`config.mk`:
```
export PLATFORM = ihp-sg13g2
export DESIGN_NAME = counter_sequencer
export DESIGN_NICKNAME = d
export VERILOG_FILES = /design/src/rtl/counter_sequencer.sv
export SDC_FILE = /design/constraint.sdc
export NUM_CORES = 1
export LEC_CHECK = 0
export BUFFER_PORTS_ARGS = -buffer_cell sg13g2_buf_2
export CORE_AREA = 20 20 83 86
export DETAILED_ROUTE_END_ITERATION = 10
export DIE_AREA = 0 0 103 106
export GPL_TIMING_DRIVEN = 0
export PLACE_DENSITY = 0.69
export RECOVER_POWER = 25
export SYNTH_ARGS = -nofsm -noshare
export SYNTH_HDL_FRONTEND = slang
export SYNTH_SLANG_ARGS = --single-unit
```
`constraint.sdc`:
```
create_clock -name clk -period 1.43 [get_ports clk]
set_clock_uncertainty 0.1 [all_clocks]
set_input_delay 0.0715 -clock clk [delete_from_list [all_inputs] [get_ports clk]]
set_output_delay 0.0715 -clock clk [all_outputs]
set_load 0.1 [all_outputs]
```
`src/rtl/counter_sequencer.sv`:
```
// ---------------------------------------------------------------------------
// counter_sequencer
//
// This is a configurable up/down counter with a small run-control FSM.
//
// Configuration (limit, direction, reload mode) can only be loaded while the
// sequencer is not counting. When a start command arrives, the counter leaves
// IDLE/DONE and runs. Each tick advances it by one step. When it reaches the
// end value, it produces a one-cycle terminal-count pulse, then either
// reloads or stops in DONE.
//
// Ports
//    clk         rising-edge clock for all state
//    rst         synchronous active-high reset
//    cfg_valid   configuration offered this cycle
//    cfg_ready   configuration accepted when high together with cfg_valid
//    cfg_limit   terminal value (up) or start value (down)
//    cfg_dir     0 = count up 0..limit, 1 = count down limit..0
//    cfg_reload  1 = auto-reload at terminal count, 0 = one-shot
//    start       start command (IDLE/DONE only)
//    stop        abort command, returns to IDLE
//    pause       level-sensitive hold request while running
//    tick        count enable, one step per high cycle
//    count       current count value (registered)
//    busy        high in RUN or HOLD
//    done        high in DONE
//    tc          terminal-count pulse, one cycle after the terminal tick
// ---------------------------------------------------------------------------
module counter_sequencer #(
   parameter int WIDTH = 4
) (
   input  logic             clk,
   input  logic             rst,
   input  logic             cfg_valid,
   output logic             cfg_ready,
   input  logic [WIDTH-1:0] cfg_limit,
   input  logic             cfg_dir,
   input  logic             cfg_reload,
   input  logic             start,
   input  logic             stop,
   input  logic             pause,
   input  logic             tick,
   output logic [WIDTH-1:0] count,
   output logic             busy,
   output logic             done,
   output logic             tc
);

   typedef enum logic [1:0] {
      ST_IDLE = 2'd0,
      ST_RUN  = 2'd1,
      ST_HOLD = 2'd2,
      ST_DONE = 2'd3
   } state_t;

   localparam logic [WIDTH-1:0] ONE = WIDTH'(1);

   state_t           state_q,  state_d;
   logic [WIDTH-1:0] count_q,  count_d;
   logic [WIDTH-1:0] limit_q,  limit_d;
   logic             dir_q,    dir_d;
   logic             reload_q, reload_d;
   logic             tc_q,     tc_d;

   logic             idle_or_done;
   logic             cfg_take;
   logic [WIDTH-1:0] start_val;
   logic [WIDTH-1:0] end_val;

   assign idle_or_done = (state_q == ST_IDLE) || (state_q == ST_DONE);
   assign cfg_take     = cfg_valid && idle_or_done;

   // The start value must reflect a configuration accepted in this same
   // cycle, so it is taken from the effective (post-accept) settings.
   assign start_val = (cfg_take ? cfg_dir : dir_q)
                      ? (cfg_take ? cfg_limit : limit_q)
                      : '0;

   // The end value is used only in RUN. In RUN, no configuration can be
   // accepted, so the latched settings are authoritative.
   assign end_val = dir_q ? '0 : limit_q;

   // ------------------------------------------------------------------------
   // Next-state and datapath logic
   // ------------------------------------------------------------------------
   always_comb begin
      state_d  = state_q;
      count_d  = count_q;
      limit_d  = limit_q;
      dir_d    = dir_q;
      reload_d = reload_q;
      tc_d     = 1'b0;

      if (cfg_take) begin
         limit_d  = cfg_limit;
         dir_d    = cfg_dir;
         reload_d = cfg_reload;
         count_d  = start_val;
      end

      case (state_q)
         ST_IDLE, ST_DONE: begin
            // When stop and start arrive together, stop wins and the
            // sequencer stays in IDLE.
            if (stop) begin
               state_d = ST_IDLE;
               count_d = start_val;
            end else if (start) begin
               state_d = ST_RUN;
               count_d = start_val;
            end
         end

         ST_RUN: begin
            if (stop) begin
               state_d = ST_IDLE;
               count_d = start_val;
            end else if (pause) begin
               // A tick in the same cycle as pause is ignored.
               state_d = ST_HOLD;
            end else if (tick) begin
               if (count_q == end_val) begin
                  tc_d = 1'b1;
                  if (reload_q) begin
                     count_d = start_val;
                  end else begin
                     state_d = ST_DONE;
                  end
               end else if (dir_q) begin
                  count_d = count_q - ONE;
               end else begin
                  count_d = count_q + ONE;
               end
            end
         end

         ST_HOLD: begin
            if (stop) begin
               state_d = ST_IDLE;
               count_d = start_val;
            end else if (!pause) begin
               state_d = ST_RUN;
            end
         end

         default: begin
            state_d = ST_IDLE;
         end
      endcase
   end

   // ------------------------------------------------------------------------
   // State register
   // ------------------------------------------------------------------------
   always_ff @(posedge clk) begin
      if (rst) begin
         state_q  <= ST_IDLE;
         count_q  <= '0;
         limit_q  <= '1;
         dir_q    <= 1'b0;
         reload_q <= 1'b1;
         tc_q     <= 1'b0;
      end else begin
         state_q  <= state_d;
         count_q  <= count_d;
         limit_q  <= limit_d;
         dir_q    <= dir_d;
         reload_q <= reload_d;
         tc_q     <= tc_d;
      end
   end

   // ------------------------------------------------------------------------
   // Outputs (all derived from registered state)
   // ------------------------------------------------------------------------
   assign count     = count_q;
   assign tc        = tc_q;
   assign busy      = (state_q == ST_RUN) || (state_q == ST_HOLD);
   assign done      = (state_q == ST_DONE);
   assign cfg_ready = idle_or_done;

endmodule

```
`ihp-sg13g2_excerpts/config.mk`:
```
# Some lines of ihp-sg13g2/config.mk
# A value set with ?= is a default, which the design's own settings replace.
export DONT_USE_CELLS += \
sg13g2_lgcp_1 \
sg13g2_sighold \
sg13g2_slgcp_1 \
sg13g2_dfrbp_2
export CORE_MARGIN ?= 17.5
export PLACE_DENSITY ?= 0.65
export MIN_ROUTING_LAYER    ?= Metal2
export MAX_ROUTING_LAYER    ?= Metal5
```
`ihp-sg13g2_excerpts/tech.lef`:
```
# Some lines of ihp-sg13g2/lef/sg13g2_tech.lef
LAYER Metal1
  TYPE ROUTING ;
  DIRECTION HORIZONTAL ;
  PITCH 0.42 ;
  WIDTH 0.16 ;
END Metal1
LAYER Metal2
  TYPE ROUTING ;
  DIRECTION VERTICAL ;
  PITCH 0.48 ;
  WIDTH 0.20 ;
END Metal2
LAYER Metal3
  TYPE ROUTING ;
  DIRECTION HORIZONTAL ;
  PITCH 0.42 ;
  WIDTH 0.20 ;
END Metal3
LAYER Metal4
  TYPE ROUTING ;
  DIRECTION VERTICAL ;
  PITCH 0.48 ;
  WIDTH 0.20 ;
END Metal4
LAYER Metal5
  TYPE ROUTING ;
  DIRECTION HORIZONTAL ;
  PITCH 0.42 ;
  WIDTH 0.20 ;
END Metal5
# Some lines of ihp-sg13g2/lef/sg13g2_stdcell.lef
SITE CoreSite
  CLASS CORE ;
  SIZE 0.48 BY 3.78 ;
END CoreSite
```
`ihp-sg13g2_excerpts/setRC.tcl`:
```
# Some lines of ihp-sg13g2/setRC.tcl
# Resistance in kohm and capacitance in pF, per um of wire. Final timing uses extracted values instead.
set_layer_rc -layer Metal2 -resistance 2.53519E-03 -capacitance 1.69121E-04
set_layer_rc -layer Metal3 -resistance 1.54329E-03 -capacitance 1.82832E-04
set_layer_rc -layer Metal4 -resistance 6.31424E-04 -capacitance 1.66454E-04
set_layer_rc -layer Metal5 -resistance 6.84051E-04 -capacitance 8.57431E-05
set_wire_rc -signal -resistance 2.07259E-03 -capacitance 1.73072E-04
set_wire_rc -clock -resistance 2.48603E-03 -capacitance 1.44812E-04
```
`ihp-sg13g2_excerpts/cells.lib`:
```
/* Parts of the Liberty data used for synthesis and timing (excerpt, values as in the source).
   Cells: for some kinds of gate, the type with the most instances after synthesis (run 1). Some
   cells of the worst setup path after synthesis (run 1) are included. Delay tables are given for
   some arcs of that path, cut to the rows and columns near its slews and loads. Of an arc's
   conditions, only those that set its delay on the path are kept. Other cells, attributes and
   tables are omitted. */
/* ihp-sg13g2/lib/sg13g2_stdcell_typ_1p20V_25C.lib */
library (sg13g2_stdcell_typ_1p20V_25C) {
  delay_model : table_lookup;
  capacitive_load_unit (1,pf);
  leakage_power_unit : "1pW";
  time_unit : "1ns";
  voltage_unit : "1V";
  nom_temperature : 25;
  nom_voltage : 1.2;
  operating_conditions (sg13g2_stdcell_typ_1p20V_25C) {
    process : 1;
    temperature : 25;
    voltage : 1.2;
  }
  lu_table_template (TIMING_DELAY_7x7ds1) {
    variable_1 : input_net_transition;
    variable_2 : total_output_net_capacitance;
  }
  cell (sg13g2_a21o_1) {
    area : 12.7008;
    pin (X) {
      direction : "output";
      function : "((A1*A2)+B1)";
      max_capacitance : 0.3;
      timing () {
        related_pin : "B1";
        timing_sense : positive_unate;
        timing_type : combinational;
        when : "(A1 * !A2)";
        cell_fall (TIMING_DELAY_7x7ds1) {
          index_1 ("0.0186, 0.0966");
          index_2 ("0.001, 0.0234");
          values ( \
            "0.0901402, 0.154753", \
            "0.12255, 0.187535" \
          );
        }
      }
    }
    pin (A1) {
      direction : "input";
      capacitance : 0.00271758;
      rise_capacitance : 0.00270998;
      fall_capacitance : 0.00272519;
    }
    pin (A2) {
      direction : "input";
      capacitance : 0.00280734;
      rise_capacitance : 0.00285139;
      fall_capacitance : 0.00276328;
    }
    pin (B1) {
      direction : "input";
      capacitance : 0.00263163;
      rise_capacitance : 0.00269596;
      fall_capacitance : 0.00256731;
    }
  }
  cell (sg13g2_dfrbpq_1) {
    area : 48.9888;
    cell_leakage_power : 510.516;
    pin (Q) {
      direction : "output";
      function : "IQ";
      max_capacitance : 0.3;
    }
    pin (CLK) {
      direction : "input";
      capacitance : 0.00276968;
      rise_capacitance : 0.00296935;
      fall_capacitance : 0.00253673;
    }
    pin (D) {
      direction : "input";
      capacitance : 0.00141962;
      rise_capacitance : 0.00140953;
      fall_capacitance : 0.00142972;
    }
    pin (RESET_B) {
      direction : "input";
      capacitance : 0.00508666;
      rise_capacitance : 0.00509659;
      fall_capacitance : 0.00507838;
    }
    ff (IQ,IQN) {
      clear : "RESET_B'";
      clocked_on : "CLK";
      next_state : "D";
    }
  }
  cell (sg13g2_inv_1) {
    area : 5.4432;
    cell_leakage_power : 63.0032;
    pin (Y) {
      direction : "output";
      function : "!(A)";
      max_capacitance : 0.3;
    }
    pin (A) {
      direction : "input";
      capacitance : 0.00286745;
      rise_capacitance : 0.0029192;
      fall_capacitance : 0.00281571;
    }
  }
  cell (sg13g2_inv_2) {
    area : 7.2576;
    pin (Y) {
      direction : "output";
      function : "!(A)";
      max_capacitance : 0.6;
      timing () {
        related_pin : "A";
        timing_sense : negative_unate;
        timing_type : combinational;
        cell_fall (TIMING_DELAY_7x7ds1) {
          index_1 ("0.174, 0.3294, 0.6408, 1.263");
          index_2 ("0.078, 0.1296");
          values ( \
            "0.195612, 0.259395", \
            "0.259013, 0.336465", \
            "0.354385, 0.456963", \
            "0.491683, 0.632519" \
          );
        }
      }
    }
    pin (A) {
      direction : "input";
      capacitance : 0.00567488;
      rise_capacitance : 0.0057764;
      fall_capacitance : 0.00557335;
    }
  }
  cell (sg13g2_mux2_1) {
    area : 18.144;
    pin (X) {
      direction : "output";
      function : "(!S*A0)+(S*A1)";
      max_capacitance : 0.3;
      timing () {
        related_pin : "S";
        timing_sense : negative_unate;
        timing_type : combinational;
        when : "(A0 * !A1)";
        cell_fall (TIMING_DELAY_7x7ds1) {
          index_1 ("0.0186, 0.0966, 0.174, 0.3294");
          index_2 ("0.001, 0.0234, 0.039");
          values ( \
            "0.138607, 0.204684, 0.240811", \
            "0.171992, 0.237997, 0.274246", \
            "0.193266, 0.259153, 0.295551", \
            "0.223782, 0.289763, 0.326061" \
          );
        }
      }
    }
    pin (A0) {
      direction : "input";
      capacitance : 0.00278055;
      rise_capacitance : 0.00282301;
      fall_capacitance : 0.00273808;
    }
    pin (A1) {
      direction : "input";
      capacitance : 0.00288461;
      rise_capacitance : 0.0029269;
      fall_capacitance : 0.00284232;
    }
    pin (S) {
      direction : "input";
      capacitance : 0.00505031;
      rise_capacitance : 0.00509659;
      fall_capacitance : 0.00500403;
    }
  }
  cell (sg13g2_nand2_1) {
    area : 7.2576;
    pin (Y) {
      direction : "output";
      function : "!(A*B)";
      max_capacitance : 0.3;
      timing () {
        related_pin : "B";
        timing_sense : negative_unate;
        timing_type : combinational;
        cell_rise (TIMING_DELAY_7x7ds1) {
          index_1 ("0.0186, 0.0966, 0.174");
          index_2 ("0.001, 0.0234");
          values ( \
            "0.0264791, 0.090237", \
            "0.0522366, 0.133473", \
            "0.0659379, 0.1681" \
          );
        }
      }
    }
    pin (A) {
      direction : "input";
      capacitance : 0.00288593;
      rise_capacitance : 0.00292764;
      fall_capacitance : 0.00284422;
    }
    pin (B) {
      direction : "input";
      capacitance : 0.00297812;
      rise_capacitance : 0.00309603;
      fall_capacitance : 0.0028602;
    }
  }
  cell (sg13g2_nand2b_1) {
    area : 9.072;
    cell_leakage_power : 128.618;
    pin (Y) {
      direction : "output";
      function : "!(!A_N*B)";
      max_capacitance : 0.3;
    }
    pin (A_N) {
      direction : "input";
      capacitance : 0.00224218;
      rise_capacitance : 0.0022721;
      fall_capacitance : 0.00221226;
    }
    pin (B) {
      direction : "input";
      capacitance : 0.00302537;
      rise_capacitance : 0.00314371;
      fall_capacitance : 0.00290704;
    }
  }
  cell (sg13g2_nor2_1) {
    area : 7.2576;
    pin (Y) {
      direction : "output";
      function : "!(A+B)";
      max_capacitance : 0.3;
      timing () {
        related_pin : "B";
        timing_sense : negative_unate;
        timing_type : combinational;
        cell_fall (TIMING_DELAY_7x7ds1) {
          index_1 ("0.0186, 0.0966");
          index_2 ("0.001, 0.0234");
          values ( \
            "0.0219387, 0.0737406", \
            "0.0431965, 0.119781" \
          );
        }
      }
    }
    pin (A) {
      direction : "input";
      capacitance : 0.00304068;
      rise_capacitance : 0.00301218;
      fall_capacitance : 0.00306918;
    }
    pin (B) {
      direction : "input";
      capacitance : 0.00291906;
      rise_capacitance : 0.00299277;
      fall_capacitance : 0.00284534;
    }
  }
  cell (sg13g2_or2_1) {
    area : 9.072;
    cell_leakage_power : 114.895;
    pin (X) {
      direction : "output";
      function : "(A+B)";
      max_capacitance : 0.3;
      timing () {
        related_pin : "A";
        timing_sense : positive_unate;
        timing_type : combinational;
        cell_rise (TIMING_DELAY_7x7ds1) {
          index_1 ("0.0966, 0.174, 0.3294");
          index_2 ("0.0648, 0.108");
          values ( \
            "0.275138, 0.394738", \
            "0.299867, 0.419418", \
            "0.336617, 0.45612" \
          );
        }
      }
    }
    pin (A) {
      direction : "input";
      capacitance : 0.00246875;
      rise_capacitance : 0.0024593;
      fall_capacitance : 0.00247819;
    }
    pin (B) {
      direction : "input";
      capacitance : 0.00229712;
      rise_capacitance : 0.00234896;
      fall_capacitance : 0.00224527;
    }
  }
}
```
* After elaboration in Yosys (flattened, before gate mapping)
Cells that the tools add are included.
Storage, ports and cells: bits in registers 13, logic and storage cells 52, output and inout port bits 8, bits of input ports 13
Cells by class: equal/unequal tests 9, bitwise gates (word level) 2, mux-type cells 26, reduce and logical (&&, ||, !) cells 7, $add $sub $neg 2
Operators with widths (count):
- 4-bit two-way mux | 13
- 2-bit two-way mux | 9
- 4-bit != test, second input constant | 3
- 4-bit case mux with 3 select lines | 1
- 3-bit != test, second input constant | 2
- 2-bit case mux with 3 select lines | 1
- 5-bit AND reduction | 1
- 5-bit OR reduction | 1
- 4-bit by 1-bit adder with 4-bit output, second input constant | 1
- 2-bit == test, second input constant | 2
- 4-bit == test | 1
- 4-bit by 1-bit subtractor with 4-bit output, second input constant | 1
- 2-bit by 1-bit == test with 1-bit output, second input constant | 1
- 2-bit logical NOT | 1
- 1-bit logical OR | 2
- 1-bit two-way mux | 2
- 1-bit inverter | 2
- 2-bit OR reduction | 1
- 1-bit logical AND | 1

* Logic depth before layout (Yosys ltp)
Gate-level depths: netlist (run 1).
depth in word-level cells 12, depth in mapped cells 9, gate-level depth less buffers 9

* Worst setup path after synthesis (run 1)
OpenSTA, ideal clock, no wires.
path kind register -> register, start register state_q[0], end register count_q[3], in the netlist count[3], stages on the path, launching flop included 9, clock period less this slack 1831 ps, required time 1211 ps, path buffers 0, arrival time 1612 ps, slack -401 ps, setup time 119 ps, cells stage by stage dfrbpq_1 > nor2b_1 > or2_1 > inv_2 > nand2_2 > mux2_1 > nand2_1 > nor2_1 > a21o_1
On the way: longest elaborated chain between the ends 12, elaborated cells on any way between the ends 20, classes of those cells 3 x eq/ne; 13 x mux; 4 x reduce/logical
RTL lines:
- start: declaration | RTL line 58 | state_t state_q, state_d;
- start signal: assignment | RTL line 164 | state_q <= state_d;
- 2-bit == test / 2-bit logical NOT (equally long branches) | RTL line 70 | assign idle_or_done = (state_q == ST_IDLE) || (state_q == ST_DONE);
- 1-bit logical OR (*) | RTL line 70
- named net cfg_ready | RTL line 35 | output logic cfg_ready,
- 1-bit logical AND (*) | RTL line 71 | assign cfg_take = cfg_valid && idle_or_done;
- 4-bit two-way mux / 1-bit two-way mux (equally long branches)
- 4-bit two-way mux | RTL line 76 | ? (cfg_take ? cfg_limit : limit_q)
- 4-bit two-way mux | RTL line 94 | if (cfg_take) begin
- 4-bit two-way mux | RTL line 124 | if (reload_q) begin
- 4-bit two-way mux | RTL line 122 | if (count_q == end_val) begin
- 4-bit two-way mux | RTL line 121 | end else if (tick) begin
- 4-bit two-way mux | RTL line 118 | end else if (pause) begin
- 4-bit two-way mux | RTL line 115 | if (stop) begin
- 4-bit case mux with 3 select lines (*) | RTL line 101 | case (state_q)
- end signal: assignment | RTL line 165 | count_q <= count_d;
- end: declaration | RTL line 59 | logic [WIDTH-1:0] count_q, count_d;
The timed path passes the listed nets; every way through them passes the cells marked *. A chain may end at the register's enable or synchronous reset.

* Final worst setup path (run 1)
start register dir_q, end register count_q[0], in the netlist count[0]
On the way: longest elaborated chain between the ends 9, elaborated cells on any way between the ends 15, classes of those cells 1 x eq/ne; 14 x mux
RTL lines:
- start: declaration | RTL line 61 | logic dir_q, dir_d;
- start signal: assignment | RTL line 167 | dir_q <= dir_d;
- 1-bit two-way mux
- 4-bit two-way mux | RTL line 76
- 4-bit two-way mux | RTL line 94
- 4-bit two-way mux | RTL line 124
- 4-bit two-way mux | RTL line 122
- 4-bit two-way mux | RTL line 121
- 4-bit two-way mux | RTL line 118
- 4-bit two-way mux | RTL line 115
- 4-bit case mux with 3 select lines (*) | RTL line 101
Mark *: on every way between the ends. The rest lies on a longest branch, timed or not.

* The excerpt's cells in the synthesized netlist (run 1)
Cells by type:
- dfrbpq_1 | count 13, area 636.9 um2
- nand2b_1 | count 9, area 81.6 um2
- or2_1 | count 7, area 63.5 um2
- nand2_1 | count 7, area 50.8 um2
- inv_1 | count 7, area 38.1 um2
- nor2_1 | count 6, area 43.5 um2
- mux2_1 | count 5, area 90.7 um2
- a21o_1 | count 4, area 50.8 um2
- inv_2 | count 1, area 7.3 um2
- other types (19) | count 49, area 531.5 um2
- all cells | count 108, area 1594.7 um2

* Worst setup path after synthesis (run 1), arc by arc
OpenSTA, ideal clock, no wires.
Launch: path kind register -> register, launch clock arrival 0.0000 ns
Arc by arc:
- dfrbpq_1 | arc CLK -> Q, edge in and out rise -> rise, input slew 0.0000 ns, fanout 6, output load 0.0174 pF, arc delay 0.1949 ns, output arrival 0.1949 ns
- nor2b_1 | arc B_N -> Y, edge in and out rise -> rise, input slew 0.0799 ns, fanout 4, output load 0.0112 pF, arc delay 0.1581 ns, output arrival 0.3530 ns
- or2_1 | arc A -> X, edge in and out rise -> rise, input slew 0.1128 ns, fanout 2, output load 0.1058 pF, arc delay 0.3938 ns, output arrival 0.7467 ns
- inv_2 | arc A -> Y, edge in and out rise -> fall, input slew 0.4339 ns, fanout 6, output load 0.1171 pF, arc delay 0.3561 ns, output arrival 1.1028 ns
- nand2_2 | arc B -> Y, edge in and out fall -> rise, input slew 0.2660 ns, fanout 7, output load 0.0296 pF, arc delay 0.1516 ns, output arrival 1.2544 ns
- mux2_1 | arc S -> X, edge in and out rise -> fall, input slew 0.1180 ns, fanout 2, output load 0.0051 pF, arc delay 0.1900 ns, output arrival 1.4443 ns
- nand2_1 | arc B -> Y, edge in and out fall -> rise, input slew 0.0416 ns, fanout 1, output load 0.0030 pF, arc delay 0.0402 ns, output arrival 1.4845 ns
- nor2_1 | arc B -> Y, edge in and out rise -> fall, input slew 0.0363 ns, fanout 1, output load 0.0026 pF, arc delay 0.0308 ns, output arrival 1.5153 ns
- a21o_1 | arc B1 -> X, edge in and out fall -> fall, input slew 0.0308 ns, fanout 1, output load 0.0014 pF, arc delay 0.0965 ns, output arrival 1.6118 ns
End of the path: arrival time 1.6118 ns, required time 1.2111 ns, slack -0.4007 ns

==> results of run 1 <==
## synth_stat cells, types with 2 or more instances
master and number:
a21oi_1 6, and2_1 5, a21o_1 4, a22oi_1 4, xnor2_1 2, dfrbpq_1 13
o21ai_1 5, nand2_1 7, nor2b_1 3, nor2_1 6, a221oi_1 3, nand2b_1 9
nand4_1 2, nor3_1 3, mux2_1 5, or2_1 7, nand3_1 7, inv_1 7
## final cells by class
class                           instances  area [µm²]
Timing Repair Buffer                   27         259
Multi-Input combinational cell         85         896
Clock inverter                          1        5.44
Sequential cell                        13         646
Tie cell                               13        94.3
Fill cell                             226        1770
Clock buffer                            3        27.2
Buffer                                  1        23.6
Inverter                                8        56.2
## placed cells by master, fill, tap and decap left out, types with 3 or more instances in the layout
master | Yosys | final
a221oi_1 | 3 | 3
and2_1 | 5 | 5
a21oi_1 | 6 | 5
inv_1 | 7 | 8
or2_1 | 7 | 6
mux2_1 | 5 | 5
buf_1 | 0 | 7
nor2_1 | 6 | 5
buf_2 | 0 | 19
dlygate4sd3_1 | 0 | 3
a22oi_1 | 4 | 4
dfrbpq_2 | 0 | 5
o21ai_1 | 5 | 5
nand3_1 | 7 | 7
dfrbpq_1 | 13 | 8
tiehi | 1 | 13
nor3_1 | 3 | 3
nand2_1 | 7 | 7
nand2b_1 | 9 | 9
a21o_1 | 4 | 4
## worst paths after layout
kind / start / endpoint / slack [ps] / depth (start not counted)
setup / recovery: dir_q / count[0] / 100 / 7
hold / removal: cfg_dir / dir_q / 30 / 3
hold reg to reg: count[2] / count[2] / 290 / 2
setup reg to reg: dir_q / count[0] / 100 / 7
## stage by stage
step	instance area (µm²)	cells	hold slack (ps)	worst slack (ps)	setup TNS, ps
2_1_floorplan	1700	120	49.9	-11.6	-16.4
6_report	2010	151	26.1	102	0
3_3_place_gp	1880	140	147	-59.9	-93.9
4_1_cts	1980	149	26.8	35.5	0
3_5_place_dp	1890	141	147	-80.1	-249
5_1_grt	2010	151	21.0	7.96	0
## power by group
part	switching, mW	total [mW]	internal (mW)
combinational	0.0914	0.155	0.0635
clock	0.0751	0.120	0.0444
sequential	0.0147	0.513	0.498
total	0.181	0.788	0.606
## state kept, by name (all words and copies together), names as in the netlist
name	flops
reload_q	1
state_q	2
count	4
tc	1
limit_q	4
dir_q	1
## worst max-delay path, stage by stage (launching register included)
cell and delay [ps]:
dfrbpq_1 260, nor2b_2 160, nand3_1 90, a221oi_1 140, buf_2 150, a21oi_2 100
nand3b_1 140, o21ai_1 70
## routing by layer
layer	vias to the layer above	global-route usage, %	share of wire [%]	routed length [µm]
Metal4	0	0	4.1	132
Metal3	26	6.39	43	1390
Metal1	460	-	-	-
Metal2	362	12.0	53	1710
Metal5	-	0	0	0
## timing repair
item	CTS	global route
resized for setup	0	4
setup endpoints to repair	5	4
setup buffers	1	2
hold buffers	3	0
hold endpoints to repair	3	0
pin swaps	1	1
## cell families (layout without fill, tap and decap cells)
kind of cell / after synthesis / after routing / share of synthesized area, %
muxes: 6 / 6 / 6.94
buffers and inverters: 9 / 40 / 4.32
and+or+nand+nor: 53 / 53 / 29.8
AOI/OAI and AO/OA: 23 / 23 / 15.8
DFF: 13 / 13 / 39.9
xor gates and xnor gates: 3 / 3 / 2.73
other: 1 / 13 / 0.455
==> flow_metrics.tcl, run 1 <==
set metrics [dict create \
    status "complete, no violations" \
    drtIter0Drc 57 \
    synth_seq_cells 13 \
    ant_nets 0 \
    grt_pass1_vias 835 \
    drive_above_1_share_pct 23.2 \
    required_ps 1380 \
    diodes 0 \
    finalCritPeriodShare_pct 92.9 \
    initial_core_util_pct 42.3 \
    start_kind "register" \
    finalSetupViolations 0 \
    fp-row-count 16 \
    max_freq_mhz 753 \
    yosysSeqAreaShare_pct 39.9 \
    clkLatencyLatePin_ps 170 \
    grt.total_usage_pct 4.39 \
    maxSlewViolCount 0 \
    drc 0 \
    cts_tree "built" \
    clock-sinks 13 \
    crit_type "reg2reg" \
    gr-total-overflow 0 \
    tightest_slew_ps 421 \
    fp.dieH_um 106 \
    drt-total-wl_mm 3.23 \
    post-route-util_pct 53.2 \
    avgSynthCellArea_um2 14.8 \
    firstDrtPassIters 4 \
    synth_area_um2 1590 \
    finalHoldViolCount 0 \
    htreeDepth 1 \
    die-area_um2 10900 \
    yosysUniqueCellTypes 28 \
    taps 0 \
    syn_inst 108 \
    report.power.total_mw 0.788 \
    dp_hpwl_mm 2.58 \
    synthToLayoutAreaGrowth_pct 25.9 \
    synth_flop_cell "dfrbpq_1" \
    die-width_um 103 \
    p_leak_nw 120 \
    end_kind "register" \
    grt_pass1_wl_mm 5.21 \
    finalNetCount 165 \
    layout_min_cycle_time_ps 1330 \
    synth.top_cell.area_share_pct 39.9 \
    wl_per_cell_um 21.4 \
    ir_worst_vdd_v 0.00328 \
    synth_top_area_cell "dfrbpq_1" \
    top_level_ports 21 \
    antenna_found_initial 0 \
    place_congestion 0.524 \
    crit_fanout 7 \
    clk_path_buf_depth 2 \
    min_path_type "in2reg" \
    synth-warning-count 1 \
    rsz0062_at_grt "false" \
    max-slew-margin-rel_pct 83.2 \
    cp.arrival_ps 1280 \
    synth_area_leaders "dfrbpq_1, mux2_1, nand2b_1, nand3_1, or2_1" \
    grt_max_degree 9 \
    clk_pin_slew_ps 70 \
    coreArea_um2 3770 \
    drv_fanout 0 \
    vias_per_cell 5.62 \
    via_count 848 \
    cts_buffers 3 \
    root_buffer "buf_2" \
    portBuffers 20 \
    drv_cap 0 \
    power_density_nw_per_um2 392 \
]
No activity file was read; power rests on OpenSTA's default activity.
==> inputs of run 2 (changes only) <==
--- a/config.mk
+++ b/config.mk
@@ -5,12 +5,13 @@
 export SDC_FILE = /design/constraint.sdc
 export NUM_CORES = 1
 export LEC_CHECK = 0
+export ABC_AREA = 1
 export BUFFER_PORTS_ARGS = -buffer_cell sg13g2_buf_2
-export CORE_AREA = 20 20 83 86
+export CORE_MARGIN = 20
+export CORE_UTILIZATION = 45
 export DETAILED_ROUTE_END_ITERATION = 10
-export DIE_AREA = 0 0 103 106
 export GPL_TIMING_DRIVEN = 0
-export PLACE_DENSITY = 0.69
+export PLACE_DENSITY = 0.67
 export RECOVER_POWER = 25
 export SYNTH_ARGS = -nofsm -noshare
 export SYNTH_HDL_FRONTEND = slang
==> constraint.sdc (replaced) <==
create_clock -name clk -period 1.5 [get_ports clk]
set_clock_uncertainty 0.1 [all_clocks]
set_input_delay 0.075 -clock clk [delete_from_list [all_inputs] [get_ports clk]]
set_output_delay 0.075 -clock clk [all_outputs]
set_load 0.1 [all_outputs]
==> run 2 against run 1 <==
  * Combinational power rose by 57%
  * Wire length rose by 9.9%
  * Synthesized area rose by 10%
  * Power rose by 9.7%
  * Critical endpoint is now count[2]
  * Sequential share of layout area fell by 1.9 points
  * Largest cell class unchanged
  * Count of clock-buffer cells in the layout did not move
  * Synthesized cell count rose by 31%
==> flow_metrics.tcl, run 2 <==
set metrics [dict create \
    diodes 0 \
    gr-total-overflow 0 \
    synth_seq_cells 13 \
    synth.top_cell.area_share_pct 36.3 \
    drc 0 \
    synth-warning-count 1 \
    vias_per_cell 5.07 \
    root_buffer "buf_2" \
    synthToLayoutAreaGrowth_pct 20.0 \
    finalSetupViolations 0 \
    dp_cells 175 \
    place_congestion 0.503 \
    yosysSeqAreaShare_pct 36.3 \
    power_density_nw_per_um2 410 \
    drv_cap 0 \
    end_kind "register" \
    die-area_um2 10500 \
    grt.total_usage_pct 4.93 \
    firstDrtPassIters 4 \
    cts_buffers 3 \
    ir_worst_vdd_v 0.00334 \
    rsz0062_at_grt "false" \
    status "complete, no violations" \
    top_level_ports 21 \
    taps 0 \
    yosysMostFrequentCell "nand2_1" \
    start_kind "register" \
    setup_slack_ps 165 \
    clk_path_buf_depth 2 \
    layout_min_cycle_time_ps 1340 \
    fp.dieH_um 102 \
    tns_ps 0 \
    ant_nets 0 \
    crit_type "reg2reg" \
    synthTopCellsByCount "nand2_1, inv_1, dfrbpq_1, nor2_1, nand3_1" \
    die-width_um 102 \
    crit_fanout 6 \
    final_common_cell "nand2_1" \
    drtIter0Drc 41 \
    p_leak_nw 94.9 \
    synth_area_um2 1750 \
    grt_pass1_vias 948 \
    finalCritPeriodShare_pct 89.0 \
    dp_hpwl_mm 2.88 \
    clock-sinks 13 \
    grt_pass1_wl_mm 5.74 \
    tightest_slew_ps 422 \
    max-slew-margin-rel_pct 83.2 \
    nFillCells 211 \
    min_path_type "in2reg" \
    via_count 922 \
    finalNetCount 196 \
    yosysUniqueCellTypes 27 \
    pre_cts_slack_ps 147 \
    drive_above_1_share_pct 20.3 \
    synth_top_area_cell "dfrbpq_1" \
    avgSynthCellArea_um2 12.4 \
    portBuffers 20 \
    clk_pin_slew_ps 80 \
    htreeDepth 1 \
    wl_per_cell_um 19.5 \
    cp.arrival_ps 1280 \
    clkLatencyLatePin_ps 180 \
    fp-row-count 15 \
    coreArea_um2 3510 \
    grt_max_degree 9 \
    syn_inst 142 \
    synth_flop_cell "dfrbpq_1" \
    cts_tree "built" \
    drt-total-wl_mm 3.55 \
    fin_cells 182 \
    drv_fanout 0 \
    required_ps 1450 \
    layout_common_cells "nand2_1, buf_2, inv_1" \
    initial_core_util_pct 50.0 \
    max_freq_mhz 749 \
    maxSlewViolCount 0 \
    antenna_found_initial 0 \
    finalHoldViolCount 0 \
    synth_area_leaders "dfrbpq_1, nand2_1, nand3_1, a21oi_1, nor2_1" \
]
-- run 2: cell types whose count changed after synthesis, moves of 4 or more --
cell / before / now
nand2_1: 7 / 32
inv_1: 7 / 17
nor2_1: 6 / 13
or2_1: 7 / 0
a21oi_1: 6 / 11
nand2_2: 1 / 6
nand3_1: 7 / 12
and2_1: 5 / 1
mux2_1: 5 / 1
o21ai_1: 5 / 1
-- run 2: cells by family (layout without fill, tap and decap cells) --
kind of cell / count (synthesis) / count (layout) / synth area share (%)
buf+inv: 21 / 49 / 7.55
mux: 2 / 2 / 2.17
xor+xnor: 4 / 4 / 3.31
other cells: 1 / 13 / 0.414
flops: 13 / 13 / 36.3
compound gates: 15 / 15 / 8.37
simple gates: 86 / 86 / 41.9
-- run 2: timing repair --
item,CTS,global route
hold endpoints to repair,5,1
setup buffers,0,0
setup endpoints to repair,0,2
hold buffers,2,1
gates resized for setup,0,1
-- run 2: where the power goes --
part           switching [mW]  internal (mW)
clock network          0.0746         0.0424
registers              0.0197          0.484
logic                   0.160         0.0836
-- run 2: metrics by stage --
stage / hold slack, ps / cell area, µm² / total power, mW / util, %
after floorplan: 27.7 / 1840 / 0.695 / -
after global placement: 156 / 2020 / 0.747 / 57.6
after detailed placement: 156 / 2030 / 0.752 / 57.8
after CTS: 1.93 / 2100 / 0.872 / 59.7
after global routing: 1.05 / 2100 / 0.912 / 59.9
final: 15.7 / 2100 / 0.864 / 59.9
-- run 2: path summary, 6_finish.rpt --
check | from | to | slack [ps] | cells after the start
max | dir_q | count[2] | 160 | 12
min | pause | tc | 20 | 4
max reg2reg | dir_q | count[2] | 160 | 12
min reg2reg | state_q[0] | state_q[0] | 250 | 2
-- run 2: cell type report --
| cell class | count | area (µm²) | share of cell area (%) |
|---|---|---|---|
| sequential | 13 | 637 | 30.3 |
| clock buffer | 3 | 27.2 | 1.29 |
| clock inverter | 1 | 5.44 | 0.259 |
| multi-input combinational | 107 | 978 | 46.5 |
| timing repair buffer | 24 | 230 | 10.9 |
| tie | 13 | 94.3 | 4.48 |
| inverter | 21 | 132 | 6.29 |
-- run 2: worst max-delay path, cell delays in order (launching register included) --
cell,delay (ps)
dfrbpq_1,290
nand2_1,130
nand2_1,80
nand2_1,50
nand2_1,40
nor2b_2,50
nand2_2,50
nand2_2,70
nor2_1,110
nand2_1,70
nand2b_1,50
nand2_1,50
a21oi_1,80
-- run 2: per-layer routing --
| metal | vias up | wire [µm] | GRT usage, % |
|---|---|---|---|
| Metal5 | - | 0 | 0 |
| Metal4 | 0 | 102 | 0 |
| Metal3 | 21 | 1440 | 7.22 |
| Metal2 | 375 | 2000 | 13.3 |
| Metal1 | 526 | - | - |
==> inputs of run 3 (changes only) <==
--- a/config.mk
+++ b/config.mk
@@ -11,7 +11,7 @@
 export CORE_UTILIZATION = 45
 export DETAILED_ROUTE_END_ITERATION = 10
 export GPL_TIMING_DRIVEN = 0
-export PLACE_DENSITY = 0.67
+export PLACE_DENSITY = 0.68
 export RECOVER_POWER = 25
 export SYNTH_ARGS = -nofsm -noshare
 export SYNTH_HDL_FRONTEND = slang
==> run 3 against run 2 <==
  * Count of clock-buffer cells in the layout is the same
  * First-iteration DRC count increased by 29%
  * Sequential share of layout area about the same
  * Sequential power about the same
  * Design area is essentially flat
  * Largest power group unchanged
  * Power shrank 0.49%
  * Critical path depth is the same
  * Cell count did not move
==> flow_metrics.tcl, run 3 (synthesis results as in run 2) <==
set metrics [dict create \
    clkLatencyLatePin_ps 170 \
    gr-total-overflow 0 \
    antenna_found_initial 0 \
    post-cts-setup-buffers 0 \
    end_kind "register" \
    switchingPower_mw 0.249 \
    dp_hpwl_mm 2.79 \
    cts_buffers 3 \
    synthToLayoutAreaGrowth_pct 20.1 \
    fp-row-count 15 \
    ant_nets 0 \
    min_path_type "in2reg" \
    start_kind "input port" \
    root_buffer "buf_2" \
    diodes 0 \
    die-area_um2 10500 \
    place_congestion 0.508 \
    drv_cap 0 \
    initial_core_util_pct 50.0 \
    top_level_ports 21 \
    grt_pass1_wl_mm 5.60 \
    via_count 945 \
    firstDrtPassIters 4 \
    wl_per_cell_um 18.7 \
    portBuffers 20 \
    htreeDepth 1 \
    drt-total-wl_mm 3.41 \
    sw_frac_of_total_pct 29.0 \
    drc 0 \
    grt_max_degree 9 \
    combPwrFrac_pct 28.2 \
    layout_common_cells "nand2_1, buf_2, inv_1" \
    drv_fanout 0 \
    final_common_cell "nand2_1" \
    layout_min_cycle_time_ps 1360 \
    drive_above_1_share_pct 20.9 \
    required_ps 1460 \
    finalNetCount 196 \
    cp.arrival_ps 1320 \
    fp.dieH_um 102 \
    grt_pass1_vias 962 \
    post-route-util_pct 60.0 \
    power.internal_mw 0.610 \
    max-slew-margin-rel_pct 83.1 \
    power_density_nw_per_um2 408 \
    max_freq_mhz 735 \
    clk_path_buf_depth 2 \
    rsz0062_at_grt "false" \
    whs_ps 17.9 \
    ir_worst_vdd_v 0.00369 \
    clk_pin_slew_ps 80 \
    crit_type "in2reg" \
    finalCritPeriodShare_pct 90.7 \
    pwr-share-clk_pct 13.2 \
    grt.total_usage_pct 4.76 \
    drtIter0Drc 53 \
    finalHoldViolCount 0 \
    maxSlewViolCount 0 \
    coreArea_um2 3510 \
    vias_per_cell 5.19 \
    report.power.total_mw 0.860 \
    status "complete, no violations" \
    clock-sinks 13 \
    taps 0 \
    finalSetupViolations 0 \
    p_leak_nw 96.2 \
    seqPwrFrac_pct 58.6 \
    tightest_slew_ps 423 \
    cts_tree "built" \
    tns_ps 0 \
    crit_fanout 4 \
    die-width_um 102 \
]
[run 3: cell types whose count changed in the layout (fill, tap and decap cells not counted)]
cell	delta
buf_1	-1
buf_2	+1
[run 3: per-layer routing]
metal	track usage, %	wire, µm
Metal2	11.9	1860
Metal5	0	0
Metal4	0	34
Metal3	7.66	1510
[run 3: path summary, 6_finish.rpt]
| path | start | endpoint | slack (ps) | depth (start not counted) |
|---|---|---|---|---|
| worst max-delay path | tick | count[1] | 140 | 12 |
| worst min-delay path | cfg_valid | reload_q | 20 | 3 |
| worst max register to register | dir_q | state_q[0] | 160 | 12 |
| worst min register to register | reload_q | reload_q | 240 | 2 |
[run 3: cell type report]
cell class              count  area, µm²
fillers                   209       1400
multi-input cells         107        978
flip-flops and latches     13        637
repair buffers             24        232
inverters                  21        132
tie cells                  13       94.3
clock buffers               3       27.2
clock inverters             1       5.44
[run 3: power groups by stage]
stage	logic [mW]	registers, mW	clock network [mW]
floorplan	0.151	0.544	0
CTS	0.243	0.504	0.122
global route	0.265	0.506	0.132
finish	0.242	0.504	0.113
global placement	0.235	0.513	0
detailed placement	0.238	0.514	0
[run 3: critical path, cell delays in order]
cell	delay [ps]
dlygate4sd3_1	370
buf_2	90
nand2_2	80
inv_1	70
nand2_1	90
nor2_1	100
nand3_1	110
nand2_1	90
nand2_2	70
nor2b_1	90
nor2_1	60
nor2_1	50
[run 3: timing repair]
item | in CTS | in global routing
setup endpoints to repair | 0 | 1
resized for setup | 0 | 1
hold endpoints to repair | 6 | 0
hold buffers | 3 | 0
[run 3: metrics by stage]
step | cells | cell area, µm² | setup WS, ps
2_1_floorplan | 154 | 1840 | 6.46
3_3_place_gp | 174 | 2020 | 200
3_5_place_dp | 175 | 2030 | 132
4_1_cts | 182 | 2110 | 102
5_1_grt | 182 | 2110 | 1.68
6_report | 182 | 2110 | 139
